## src/rtl/leddc_stream_tx_if.sv

```systemverilog
// Word handshake between the frame-buffer reader and the DCK serializer.
// The reader is the master; the serializer accepts on s_valid & s_ready.
interface leddc_stream_tx_if;
  logic [15:0] s_data;
  logic        s_valid;
  logic        s_ready;

  modport master (
    output s_data,
    output s_valid,
    input  s_ready
  );

  modport slave (
    input  s_data,
    input  s_valid,
    output s_ready
  );
endinterface

```

## src/rtl/leddc_stream_tx.sv

```systemverilog
// DCK-domain gray-scale serializer: 16-bit words out LSB first on DAI/DEN.
// Sends WORDS words per frame, back-to-back when the source keeps up.
module leddc_stream_tx #(
  parameter int WORDS = 256,
  parameter int UCW   = 8
) (
  input  logic                DCK,
  input  logic                rst,
  input  logic                start,
  leddc_stream_tx_if.slave    s,
  output logic                DAI,
  output logic                DEN,
  output logic                busy,
  output logic                frame_done,
  output logic [8:0]          word_cnt,
  output logic [UCW-1:0]      underrun_cnt
);

  localparam logic [1:0] IDLE  = 2'd0;
  localparam logic [1:0] WAIT  = 2'd1;
  localparam logic [1:0] SHIFT = 2'd2;
  localparam logic [1:0] DONE  = 2'd3;

  localparam logic [9:0]     LAST_W = 10'(WORDS);
  localparam logic [UCW-1:0] UC_MAX = {UCW{1'b1}};

  logic [1:0]  state;
  logic [3:0]  bit_cnt;
  logic [15:0] shift;
  logic        last_bit;
  logic        more;
  logic [9:0]  next_cnt;

  assign last_bit = (bit_cnt == 4'd15);
  assign next_cnt = {1'b0, word_cnt} + 10'd1;
  assign more     = (next_cnt < LAST_W);

  // ready in WAIT, or on the final bit when another word is still due
  always_comb begin
    s.s_ready = 1'b0;
    unique case (state)
      WAIT:    s.s_ready = ~rst;
      SHIFT:   s.s_ready = ~rst & last_bit & more;
      default: s.s_ready = 1'b0;
    endcase
  end

  // frame sequencing, shifting and counters
  always_ff @(posedge DCK) begin
    if (rst) begin
      state        <= IDLE;
      bit_cnt      <= 4'd0;
      shift        <= 16'd0;
      DAI          <= 1'b0;
      DEN          <= 1'b0;
      busy         <= 1'b0;
      frame_done   <= 1'b0;
      word_cnt     <= 9'd0;
      underrun_cnt <= '0;
    end else begin
      frame_done <= 1'b0;
      unique case (state)
        IDLE: begin
          if (start) begin
            state    <= WAIT;
            busy     <= 1'b1;
            word_cnt <= 9'd0;
          end
        end
        WAIT: begin
          if (s.s_valid) begin
            state   <= SHIFT;
            shift   <= s.s_data;
            DAI     <= s.s_data[0];
            DEN     <= 1'b1;
            bit_cnt <= 4'd0;
          end
        end
        SHIFT: begin
          if (!last_bit) begin
            bit_cnt <= bit_cnt + 4'd1;
            DAI     <= shift[bit_cnt + 4'd1];
          end else begin
            word_cnt <= word_cnt + 9'd1;
            if (!more) begin
              state      <= DONE;
              DEN        <= 1'b0;
              DAI        <= 1'b0;
              frame_done <= 1'b1;
            end else if (s.s_valid) begin
              shift   <= s.s_data;
              DAI     <= s.s_data[0];
              bit_cnt <= 4'd0;
            end else begin
              state <= WAIT;
              DEN   <= 1'b0;
              DAI   <= 1'b0;
              if (underrun_cnt != UC_MAX)
                underrun_cnt <= underrun_cnt + 1'b1;
            end
          end
        end
        DONE: begin
          state <= IDLE;
          busy  <= 1'b0;
        end
        default: state <= IDLE;
      endcase
    end
  end

endmodule

```

## src/flat_wrapper.sv

```systemverilog
// flat-port wrapper written by rule: the top's interface ports become plain ports
module leddc_stream_tx_flat 
#(
  parameter int WORDS = 256,
  parameter int UCW   = 8
)
  (DCK, rst, start, DAI, DEN, busy, frame_done, word_cnt, underrun_cnt, s_s_data, s_s_valid, s_s_ready);
  leddc_stream_tx_if s_i ();
  input  logic DCK;
  input  logic rst;
  input  logic start;
  output logic DAI;
  output logic DEN;
  output logic busy;
  output logic frame_done;
  output logic [8:0] word_cnt;
  output logic [UCW-1:0] underrun_cnt;
  input wire logic [$bits(s_i.s_data)-1:0] s_s_data;
  input wire logic [$bits(s_i.s_valid)-1:0] s_s_valid;
  output wire logic [$bits(s_i.s_ready)-1:0] s_s_ready;
  assign s_i.s_data = s_s_data;
  assign s_i.s_valid = s_s_valid;
  assign s_s_ready = s_i.s_ready;
  leddc_stream_tx #(.WORDS(WORDS), .UCW(UCW)) u_core (.DCK(DCK), .rst(rst), .start(start), .s(s_i), .DAI(DAI), .DEN(DEN), .busy(busy), .frame_done(frame_done), .word_cnt(word_cnt), .underrun_cnt(underrun_cnt));
endmodule
```

## config.mk

```make
export PLATFORM = asap7
export DESIGN_NAME = leddc_stream_tx_flat
export DESIGN_NICKNAME = d
export VERILOG_FILES = /design/src/rtl/leddc_stream_tx_if.sv /design/src/rtl/leddc_stream_tx.sv /design/src/flat_wrapper.sv
export SDC_FILE = /design/constraint.sdc
export NUM_CORES = 1
export LEC_CHECK = 0
export BUFFER_PORTS_ARGS = -buffer_cell BUFx2_ASAP7_75t_R
export CORE_MARGIN = 3
export CORE_UTILIZATION = 30
export CORNER = WC
export DETAILED_ROUTE_END_ITERATION = 10
export GPL_ROUTABILITY_DRIVEN = 1
export GPL_TIMING_DRIVEN = 0
export MAX_ROUTING_LAYER = M5
export PLACE_DENSITY_LB_ADDON = 0.1
export RECOVER_POWER = 100
export SLEW_MARGIN = 0
export SYNTH_ARGS = -nofsm -noshare
export SYNTH_HDL_FRONTEND = slang
export SYNTH_SLANG_ARGS = --single-unit
```

## constraint.sdc

```tcl
# times in ps, capacitances in fF
create_clock -name DCK -period 440 [get_ports DCK]
set_input_delay 88 -clock DCK [delete_from_list [all_inputs] [get_ports DCK]]
set_output_delay 88 -clock DCK [all_outputs]
set_load 2 [all_outputs]
```

## After elaboration in Yosys (flattened, before gate mapping)

Index checks and enable logic that the tools add are counted.

- Bitwise operators: 6
- Equal/unequal tests: 11
- $lt $le $gt $ge: 2
- Muxes and demuxes: 33
- Reduce and logical (&&, ||, !) cells: 13
- $add $sub $neg: 4

Operators by type and width:

| operator | number |
|---|---|
| 2-to-1 mux 16 bit | 3 |
| one-hot mux 16 bit (2 select lines) | 1 |
| 2-to-1 mux 9 bit | 2 |
| one-hot mux 9 bit (2 select lines) | 1 |
| 2-to-1 mux 4 bit | 3 |
| 2-to-1 mux 1 bit | 11 |
| adder 9 x 1 -> 10 bit (second input constant) | 1 |
| less-than comparator 10 x 9 -> 1 bit (second input constant) | 1 |
| 2-to-1 mux 2 bit | 5 |
| adder 9 x 1 -> 9 bit (second input constant) | 1 |
| adder 8 x 1 -> 8 bit (second input constant) | 1 |
| inequality test 8 bit (second input constant) | 1 |
| one-hot mux 1 bit (2 select lines) | 4 |
| one-hot mux 2 bit (4 select lines) | 1 |
| one-hot mux 4 bit (2 select lines) | 1 |
| AND reduction 4 bit | 2 |
| inequality test 3 bit (second input constant) | 2 |
| AND reduction 2 bit | 3 |
| AND reduction 3 bit | 2 |
| nonzero test 2 bit | 3 |
| less-than comparator 4 x 5 -> 1 bit (second input constant) | 1 |
| AND reduction 5 bit | 1 |
| adder 4 x 1 -> 4 bit (second input constant) | 1 |
| binary-select mux 1 bit (select 4 bit) | 1 |
| 9 further kinds | 16 |

- Output and inout port bits: 22
- Word-level logic and storage cells: 78
- Bits in registers: 43
- Input bits: 20

## Depth between registers and ports, before layout

Gate-level depths: netlist of the first run.

- Word-level depth: 5
- Mapped depth: 9
- Mapped depth without buffers: 6

## Worst setup path after synthesis of the first run

No wires, ideal clock.

- Path type: register to register
- Start: register u_core.bit_cnt[2]
- End: register u_core.underrun_cnt[4]
- Stages on the path, launching flop included: 9
- Path buffers: 2
- Clock period less this slack: 499.0 ps
- Required time: 412.4 ps
- Arrival: 471.4 ps
- Path slack: -59.0 ps
- Path through: DFFHQNx1 BUFx6f OR4x1 OR3x1 BUFx6f OR4x1 OR5x1 XNOR2x1 AND2x4

- Longest elaborated chain between the ends: 2

Ends and longest elaborated chain:

| element | RTL line | RTL |
|---|---|---|
| start: declaration | leddc_stream_tx.sv:28 | `logic [3:0] bit_cnt;` |
| start signal: assignment | leddc_stream_tx.sv:81 | `bit_cnt <= bit_cnt + 4'd1;` |
| == test 4 bit | leddc_stream_tx.sv:34 | `assign last_bit = (bit_cnt == 4'd15);` |
| AND reduction 5 bit (no source line) | n/a |  |
| end signal: assignment | leddc_stream_tx.sv:99 | `underrun_cnt <= underrun_cnt + 1'b1;` |
| end: declaration | leddc_stream_tx.sv:16 | `output logic [UCW-1:0] underrun_cnt` |

No other way between the ends.
A chain may end at the register's enable or synchronous reset.

## Final worst setup path of the first run

- Start: register u_core.bit_cnt[3]
- End: output s_s_ready

- Longest elaborated chain between the ends: 4

Ends and longest elaborated chain:

| element | RTL line | RTL |
|---|---|---|
| == test 4 bit | leddc_stream_tx.sv:34 |  |
| bitwise AND 1 bit (2 in a row) | leddc_stream_tx.sv:43 | `SHIFT: s.s_ready = ~rst & last_bit & more;` |
| one-hot mux 1 bit (2 select lines) | leddc_stream_tx.sv:41 | `unique case (state)` |
| end: declaration | flat_wrapper.sv:20 | `output wire logic [$bits(s_i.s_ready)-1:0] s_s_ready;` |

No other way between the ends.

==> results of run 1 <==
area by class of cell:
type | count | area [µm²] | area share
multi-input combinational | 170 | 18.3 | 0.421
sequential | 42 | 12.2 | 0.281
timing repair buffer | 71 | 5.45 | 0.125
buffer | 32 | 2.81 | 0.0646
tap | 76 | 2.22 | 0.0509
inverter | 34 | 1.62 | 0.0372
clock buffer | 8 | 0.860 | 0.0198
repair_timing:
item,in CTS,in global routing
gates resized for setup,21,17
setup buffers,25,5
setup endpoints to repair,26,32
cloned,1,1
pin swaps,6,8
registers in the layout, summed over array words and instances, names as in the netlist:
signal	flops
u_core.shift	15
u_core.DEN	1
u_core.frame_done	1
u_core.underrun_cnt	8
u_core.state	2
u_core.DAI	1
u_core.bit_cnt	4
u_core.word_cnt	9
u_core.busy	1
metal layers:
layer / track usage / share of wire / up-vias
M1: - / - / 1081
M2: 0.0783 / 0.45 / 1376
M3: 0.0588 / 0.41 / 94
M4: 0.0181 / 0.084 / 32
M5: 0.0141 / 0.054 / 0
M6: - / 0 / 0
M7: - / 0 / -
cells by family after synthesis:
logic type | synth area share
AOI/OAI and AO/OA | 0.221
xor gates and xnor gates | 0.0337
buffers and inverters | 0.119
DFF | 0.359
and+or+nand+nor | 0.268
synth_stat cells (2+ instances only):
master / n
AND2x2: 11
AND3x1: 13
AND4x1: 2
AND5x1: 2
AO21x1: 14
AO221x1: 2
AO32x1: 2
AOI211x1: 3
AOI21x1: 6
BUFx2: 30
BUFx6f: 2
DFFHQNx1: 42
INVx1: 34
NAND2x1: 26
NOR2x1: 8
NOR3x1: 3
OA211x2: 21
OA21x2: 2
OAI21x1: 9
OR2x2: 7
OR3x1: 20
OR4x1: 4
OR5x1: 2
XNOR2x1: 2
XNOR2x2: 5
worst paths after layout:
path                             to  slack (ps)  cells past startpoint
max reg2reg  u_core.underrun_cnt[4]         -19                      7
min reg2reg  u_core.underrun_cnt[7]          91                      1
max                       s_s_ready         -21                      5
min          u_core.underrun_cnt[7]          45                      2
metrics by stage:
step	hold WS, ps	power, mW	area [µm²]	instances
after floorplan	86.0	0.124	34.3	279
after CTS	42.0	0.186	42.9	429
after global routing	41.9	0.192	43.5	433
after detailed placement	90.4	0.130	39.5	395
final	45.5	0.185	43.5	433
after global placement	90.5	0.130	39.5	395
power breakdown:
group | internal, mW | leakage, nW | switching, mW
logic | 0.0184 | 491 | 0.0157
clock network | 0.0257 | 13.9 | 0.0288
registers | 0.0937 | 109 | 0.00231
total | 0.138 | 614 | 0.0468
==> summary.md, run 1 <==
| Metric | Value |
|---|---|
| Status | finished, violations left |
| Failing checks | setup timing |
| RSZ-0062 raised after global routing | yes |
| # hold bufs at CTS | 0 |
| Hold path startpoint | rst |
| Post-detail-place hpwl | 601 µm |
| Top_reg_cell synth | DFFHQNx1 |
| Min setup slack post-route | -20.5 ps |
| Chip height | 16.7 µm |
| Layout net count | 376 |
| Via count | 2583 |
| CP required | 352 ps |
| Worst setup startpoint | u_core.bit_cnt[3] |
| Cell area after synthesis | 34.1 µm² |
| Worst r2r src | u_core.bit_cnt[0] |
| Total global routing overflow | 0 |
| CTS tree | built |
| Crit-path max FO | 4 |
| 1st-pass router iterations | 2 |
| Area delta synth->final | 27.5% |
| Synth Net Count | 299 |
| Vias per cell | 5.97 |
| Core area | 109 µm² |
| First-pass GRT wire length | 1230 µm |
| Post-layout min period | 461 ps |
| Worst-Margin Slew | 85.6 ps |
| IO buf count | 40 |
| Worst Hold Class | in2reg |
| Total track usage | 0.0448 |
| Syn. warnings | 1 |
| Critical-path cell list | INVx2 -> AND5x2 -> AO21x2 -> AND2x4 -> BUFx6f |
| Static leakage | 614 nW |
| Wirelength per Cell | 1.87 µm |
| Clk buf depth | 2 |
| PwrDens | 4250 nW/µm² |
| Antenna viol nets, final | 0 |
| Max transition margin | 0.732 |
| M3 wire len | 334 µm |
| CP arrival | 373 ps |
| Wire length on M2 | 361 µm |
| Post-route DRC violation count | 0 |
| Fin crit share | 1.05 |
| M4 wire len | 68 µm |
| Num Clock Sinks | 42 |
| Final setup skew | 4.72 ps |
| Crit path buf inv count | 2 |
| Crit. End Element | output port |
| Maxcap violations | 0 |
| CP peak stage delay | 104 ps |
| WS Path Type | reg2out |
| TNS Setup | -183 ps |
| Clk pin slew, worst setup/hold paths | 36 ps |
| Final hold vios | 0 |
| Worst vdd ir | 1.63 mV |
| Largest net degree at the start of global routing | 13 |
| Ys async rst share | 0 |
| Max Slew Vio Count | 0 |
| TritonCTS Buffers | 5 |
| Distinct cell type count after synthesis | 32 |
| Final GP Congestion | 0.578 |
| Die W | 16.7 µm |
| Synth top area share | 0.359 |
| Share of cells above drive strength 1 | 0.476 |
| Most frequent cells in the layout | BUFx2, DFFHQNx1, INVx1 |
| Synth area leader | DFFHQNx1 |
| Top cells by area, synth | DFFHQNx1, OA211x2, NAND2x1 |
| Critical-path top delay cell | DFFHQNx1 |
| Fillcell total | 599 |
| Row cnt | 38 |
| Seq cells post-synth | 42 |
| Seq/Total Area, Yosys | 0.359 |
| Most common cell after layout, fill and taps aside | BUFx2 |
| Initial Util | 0.313 |
| Antenna cells | 0 |
| Vias in the first global route | 2382 |
| Setup crit start kind | flip-flop |
| Max Clk Rate | 2.17 GHz |
| Skew-Pair Late Insertion Delay | 82 ps |
| CP delay by family, top | flip-flops |
| DP Worst Slack | -66.2 ps |
| Root buf cell | BUFx4 |
| Final Setup Violations | 19 |
| Die area | 278 µm² |
| H-tree depth | 2 |
| Total wire length | 808 µm |
| DRT iter0 DRCs | 38 |
| Post-layout util | 0.399 |
| Post-Syn Instances | 279 |
| Syn avg cell area | 0.122 µm² |
| IO Count | 42 |
(Power assumes the default switching activity.)
==> run 2: changes to the inputs <==
--- a/config.mk
+++ b/config.mk
@@ -5,6 +5,7 @@
 export SDC_FILE = /design/constraint.sdc
 export NUM_CORES = 1
 export LEC_CHECK = 0
+export ABC_AREA = 1
 export BUFFER_PORTS_ARGS = -buffer_cell BUFx2_ASAP7_75t_R
 export CORE_MARGIN = 3
 export CORE_UTILIZATION = 30
==> run 2 against run 1 <==
  * The run still ends with setup timing unresolved
  * Routed wire length is 2.8% higher
  * Global-route usage hardly changed
  * Register-to-register slack better by 34 ps
  * Count of clock-buffer cells in the layout stayed put
  * Critical path type unchanged
  * Largest power group is now combinational logic
  * Area after synthesis is 15% higher
==> summary.md, run 2 <==
| Metric | Value |
|---|---|
| Final GP Congestion | 0.569 |
| Failing checks | setup timing |
| Static leakage | 593 nW |
| First-pass GRT wire length | 1330 µm |
| Critical-path cell list | NOR2x1 -> AND2x4 -> AOI21x1 -> NAND2x2 -> AOI21x1 -> BUFx3 |
| Most frequent CP cell | AOI21x1 |
| Max FFs per register | 15 |
| Max transition margin | 0.684 |
| CP arrival | 356 ps |
| Via count | 2646 |
| Setup crit start kind | flip-flop |
| Syn avg cell area | 0.122 µm² |
| IO Count | 42 |
| Largest net degree at the start of global routing | 13 |
| PwrDens | 8010 nW/µm² |
| CTS tree | built |
| Die area | 305 µm² |
| Post-synth top cells | INVx1, DFFHQNx1, OAI21x1 |
| # placed instances | 445 |
| Maxcap violations | 0 |
| Clock share of power | 0.153 |
| Seq cells post-synth | 42 |
| Cell area after synthesis | 39.4 µm² |
| Comb pwr share | 0.493 |
| # hold bufs at CTS | 0 |
| R2R depth | 10 |
| CP required | 352 ps |
| Fillcell total | 699 |
| Distinct cell type count after synthesis | 27 |
| 1st-pass router iterations | 4 |
| Synth area leader | DFFHQNx1 |
| Critical-path top delay cell | DFFHQNx1 |
| Antenna cells | 0 |
| Worst Hold Class | in2reg |
| Compound-Gate Fraction of Synth Area | 0.245 |
| Sw power | 0.146 mW |
| Vias in the first global route | 2666 |
| Post-Syn Instances | 324 |
| TritonCTS Buffers | 5 |
| Sequential share of power | 0.354 |
| Root buf cell | BUFx4 |
| Top cells by area, synth | DFFHQNx1, OAI21x1, NAND2x1 |
| Layout net count | 418 |
| Total wire length | 831 µm |
| Antenna viol nets, final | 0 |
| Hold Path Stages | 3 |
| Num Clock Sinks | 42 |
| Adder-cell share of the synthesized area | 0 |
| Post-detail-place hpwl | 650 µm |
| Top_reg_cell synth | DFFHQNx1 |
| Crit-path max FO | 4 |
| Crit. End Element | output port |
| Final hold vios | 0 |
| Total global routing overflow | 0 |
| Biggest regs | u_core.shift x15, u_core.word_cnt x9, u_core.underrun_cnt x8 |
| GR peak layer | M2 |
| Chip height | 17.5 µm |
| Final setup skew | 6.27 ps |
| Worst-Margin Slew | 101 ps |
| Vias per cell | 5.50 |
| Clk pin slew, worst setup/hold paths | 38 ps |
| H-tree depth | 2 |
| Critical path depth in cells | 6 |
| Synth top area share | 0.311 |
| Worst vdd ir | 1.70 mV |
| Row cnt | 41 |
| Crit path buf inv count | 1 |
| Largest family of logic cells by synthesized area | simple AND/OR/NAND/NOR gates |
| Switching share of power | 0.385 |
| Power Total | 0.380 mW |
| Initial Util | 0.312 |
| DRT iter0 DRCs | 43 |
| Wirelength per Cell | 1.73 µm |
| Skew-Pair Late Insertion Delay | 85 ps |
| Final Setup Violations | 1 |
| Max Clk Rate | 2.25 GHz |
| Core area | 126 µm² |
| Cell internal pwr | 0.233 mW |
| Ys async rst share | 0 |
| Most frequent cells in the layout | BUFx2, INVx1, DFFHQNx1 |
| Total track usage | 0.0452 |
| Status | finished, violations left |
| Simple-gate share of the synthesized area | 0.318 |
| Seq/Total Area, Yosys | 0.311 |
| CP peak stage delay | 96 ps |
| WS Path Type | reg2out |
| Xor/xnor cell area share of the yosys netlist | 0.0407 |
| RSZ-0062 raised after global routing | yes |
| Area delta synth->final | 20.5% |
| Most common cell after layout, fill and taps aside | BUFx2 |
| Clk buf depth | 2 |
| Share of cells above drive strength 1 | 0.376 |
| Post-layout min period | 444 ps |
| DP Worst Slack | -52.2 ps |
| IO buf count | 39 |
| Min setup slack post-route | -3.65 ps |
| Post-route DRC violation count | 0 |
| Synth Net Count | 344 |
| M3 usage | 0.0641 |
| Die W | 17.5 µm |
| Max Slew Vio Count | 0 |
| CP delay by family, top | flip-flops |
| Biggest register | u_core.shift |
| M2 Use GR | 0.0751 |
| Post-route non-filler standard cell count | 481 |
| M4 Use GR | 0.0202 |
| Fin crit share | 1.01 |
| Most frequent cell after synthesis | INVx1 |
| Syn. warnings | 1 |
[run 2: cell count changes after synthesis, moves of 15 or more]
cell	previous run	this run
AND2x2	11	26
OR3x1	20	3
OA211x2	21	1
AOI21x1	6	23
BUFx2	30	8
NOR2x1	8	34
OAI21x1	9	40
[run 2: path summary, 6_finish.rpt]
kind	start	to	slack (ps)
worst min-delay path	s_s_data[6]	u_core.shift[6]	35
worst max register to register	u_core.state[0]	u_core.word_cnt[5]	14
worst max-delay path	u_core.word_cnt[2]	s_s_ready	-4
worst min register to register	u_core.DEN	u_core.DEN	78
[run 2: cells by family after synthesis]
| kind of cell | after synthesis |
|---|---|
| AND/OR/NAND/NOR | 128 |
| AO/OA/AOI/OAI | 83 |
| buffers and inverters | 61 |
| flip-flops | 42 |
| XOR/XNOR | 10 |
[run 2: cell type report]
class / instances / area, µm² / share of cell area
multi-input cells: 221 / 23.8 / 0.501
flip-flops and latches: 42 / 12.2 / 0.258
repair buffers: 67 / 4.93 / 0.104
well taps: 82 / 2.39 / 0.0504
inverters: 50 / 2.29 / 0.0482
clock buffers: 8 / 0.904 / 0.0190
plain buffers: 11 / 0.904 / 0.0190
[run 2: through the flow]
step | setup TNS, ps | hold WS (ps) | area (µm²) | util
finish | -3.65 | 34.7 | 47.5 | 0.376
global route | -97.1 | 28.8 | 47.5 | 0.376
CTS | -17.7 | 32.1 | 46.9 | 0.372
detailed placement | -566 | 78.4 | 44.6 | 0.354
global placement | -567 | 78.2 | 44.6 | 0.354
floorplan | -0.219 | 75.6 | 39.4 | -
[run 2: timing repair]
item,CTS,global route
gates resized for setup,2,1
pin swaps,11,5
endpoints found under the setup margin,27,3
endpoints found under the hold margin,0,0
setup buffers,18,10
[run 2: power by group through the flow]
stage	registers, mW	clock network [mW]	logic (mW)
finish	0.134	0.0580	0.187
global route	0.136	0.0630	0.200
CTS	0.135	0.0604	0.191
detailed placement	0.141	0	0.185
global placement	0.141	0	0.185
floorplan	0.139	0	0.162
[run 2: tightest hold or removal path: stages]
cell,delay [ps]
BUFx2,24
OAI21x1,16
NOR2x1,14
[run 2: metal layers]
layer / vias up / share of wire / wire length, µm
M1: 1164 / - / -
M5: 0 / 0.046 / 38
M4: 31 / 0.081 / 67
M6: 0 / 0 / 0
M3: 73 / 0.44 / 368
M2: 1378 / 0.43 / 357
M7: - / 0 / 0
==> run 3: changes to the inputs <==
==> constraint.sdc (replaced) <==
# times in ps, capacitances in fF
create_clock -name DCK -period 530 [get_ports DCK]
set_input_delay 106 -clock DCK [delete_from_list [all_inputs] [get_ports DCK]]
set_output_delay 106 -clock DCK [all_outputs]
set_load 2 [all_outputs]
==> run 3 against run 2 <==
  * The flow now finishes without violations
  * Register-to-register slack improved by 31 ps
  * Power decreased by 18%
  * Combinational power fell by 19%
  * Non-clock buffer count down 19
  * Count of clock-buffer cells in the layout is the same
  * Clock skew fell by 0.71 ps
  * Cell count down 4.0%
  * First-iteration DRC count shrank 47%
  * Highest routed layer unchanged
  * Sequential power decreased by 16%
  * Via count fell by 1.1%
  * Worst hold slack improved by 16 ps
==> summary.md, run 3 (synthesis gave the netlist of run 2 again) <==
| Metric | Value |
|---|---|
| Static leakage | 552 nW |
| Setup crit start kind | flip-flop |
| Final setup skew | 5.56 ps |
| Max transition margin | 0.509 |
| Final hold vios | 0 |
| Root buf cell | BUFx4 |
| Fillcell total | 658 |
| CTS tree | built |
| Largest net degree at the start of global routing | 13 |
| Via count | 2618 |
| Sw power | 0.122 mW |
| Antenna viol nets, final | 0 |
| Max Slew Vio Count | 0 |
| Sequential share of power | 0.360 |
| Antenna cells | 0 |
| Worst reg2reg setup slack | 45 ps |
| Worst-Margin Slew | 157 ps |
| Maxcap violations | 0 |
| 1st-pass router iterations | 2 |
| Comb pwr share | 0.490 |
| Worst Hold Margin | 51.0 ps |
| Num Clock Sinks | 42 |
| RSZ-0062 raised after global routing | no |
| Most frequent CP cell | AOI21x1 |
| Share of cells above drive strength 1 | 0.339 |
| Multi-input logic area | 23.6 µm² |
| Die area | 305 µm² |
| WS Path Type | reg2out |
| Power Total | 0.311 mW |
| Area delta synth->final | 16.2% |
| Worst Hold Class | in2reg |
| Die W | 17.5 µm |
| Clk buf depth | 2 |
| Fin crit share | 0.937 |
| Switching share of power | 0.391 |
| Wirelength per Cell | 1.77 µm |
| # hold bufs at CTS | 0 |
| First-pass GRT wire length | 1300 µm |
| Post-detail-place hpwl | 647 µm |
| TNS Setup | 0 ps |
| Total track usage | 0.0445 |
| Vias per cell | 5.67 |
| Initial Util | 0.312 |
| Total global routing overflow | 0 |
| Max Clk Rate | 2.01 GHz |
| Post-layout util | 0.363 |
| Total wire length | 820 µm |
| Final GP Congestion | 0.570 |
| CP required | 424 ps |
| Post-layout min period | 497 ps |
| CP arrival | 391 ps |
| Status | completed |
| Clk pin slew, worst setup/hold paths | 38 ps |
| Core area | 126 µm² |
| Worst vdd ir | 1.45 mV |
| Biggest regs | u_core.shift x15, u_core.word_cnt x9, u_core.underrun_cnt x8 |
| Max FFs per register | 15 |
| Final Setup Violations | 0 |
| Most frequent cells in the layout | BUFx2, INVx1, DFFHQNx1 |
| Most common cell after layout, fill and taps aside | BUFx2 |
| Critical-path cell list | NOR2x1 -> AND2x2 -> AOI21x1 -> NAND2x2 -> AOI21x1 -> BUFx2 |
| Register area | 12.2 µm² |
| IO Count | 42 |
| DRT iter0 DRCs | 23 |
| IO buf count | 39 |
| PostCTS Resize Cnt | 0 |
| CP peak stage delay | 92 ps |
| Layout net count | 399 |
| Skew-Pair Late Insertion Delay | 85 ps |
| Crit-path max FO | 5 |
| Vias in the first global route | 2638 |
| Chip height | 17.5 µm |
| Row cnt | 41 |
| TritonCTS Buffers | 5 |
| Post-route DRC violation count | 0 |
| Biggest register | u_core.shift |
| Clock share of power | 0.150 |
| Cell internal pwr | 0.189 mW |
| Critical-path top delay cell | DFFHQNx1 |
| Crit. End Element | output port |
| H-tree depth | 2 |
| PwrDens | 6790 nW/µm² |
run 3: cell types whose count changed in the layout (fill, tap and decap cells not counted), sizes merged:
cell  change
BUF      -19
run 3: per-stage QoR:
step                      instances  setup WS (ps)  cell area [µm²]
final                           462           33.2             45.8
after global routing            462           7.97             45.8
after CTS                       459           6.60             45.9
after detailed placement        445           27.4             44.6
after global placement          445           26.8             44.6
after floorplan                 324           88.4             39.4
run 3: layout make-up:
class | instances | share of cell area
inverter | 50 | 0.0497
clock buffer | 8 | 0.0188
multi-input combinational | 221 | 0.516
tap | 82 | 0.0522
sequential | 42 | 0.268
timing repair buffer | 48 | 0.0765
buffer | 11 | 0.0191
run 3: power groups by stage:
stage               combinational (mW)  sequential, mW  clock (mW)
finish                           0.152           0.112      0.0466
global route                     0.162           0.113      0.0509
CTS                              0.157           0.113      0.0484
detailed placement               0.154           0.117           0
global placement                 0.153           0.117           0
floorplan                        0.135           0.116           0
run 3: worst max-delay path: cells and delay by family (launching register included):
kind	cells	cell delay (ps)
simple gates	3	128
flops	1	92
compound gates	2	44
buf+inv	1	40
run 3: final timing paths:
kind                      startpoint  cells after the start                     end
setup reg to reg  u_core.word_cnt[1]                      8  u_core.underrun_cnt[0]
hold / removal           s_s_data[2]                      3         u_core.shift[2]
hold reg to reg           u_core.DEN                      1              u_core.DEN
setup / recovery  u_core.word_cnt[0]                      6               s_s_ready
run 3: timing repair:
action / in CTS / in global routing
hold endpoints to repair: 0 / 0
pin swaps: 3 / 2
cloned: 0 / 0
setup endpoints to repair: 1 / 1
setup buffers: 6 / 3
run 3: metal layers:
layer / routed length [µm] / track usage / vias to the layer above
M1: - / - / 1126
M2: 353 / 0.0731 / 1388
M3: 355 / 0.0611 / 69
M4: 61 / 0.0190 / 35
M5: 50 / 0.0148 / 0
M6: 0 / - / 0
M7: 0 / - / -
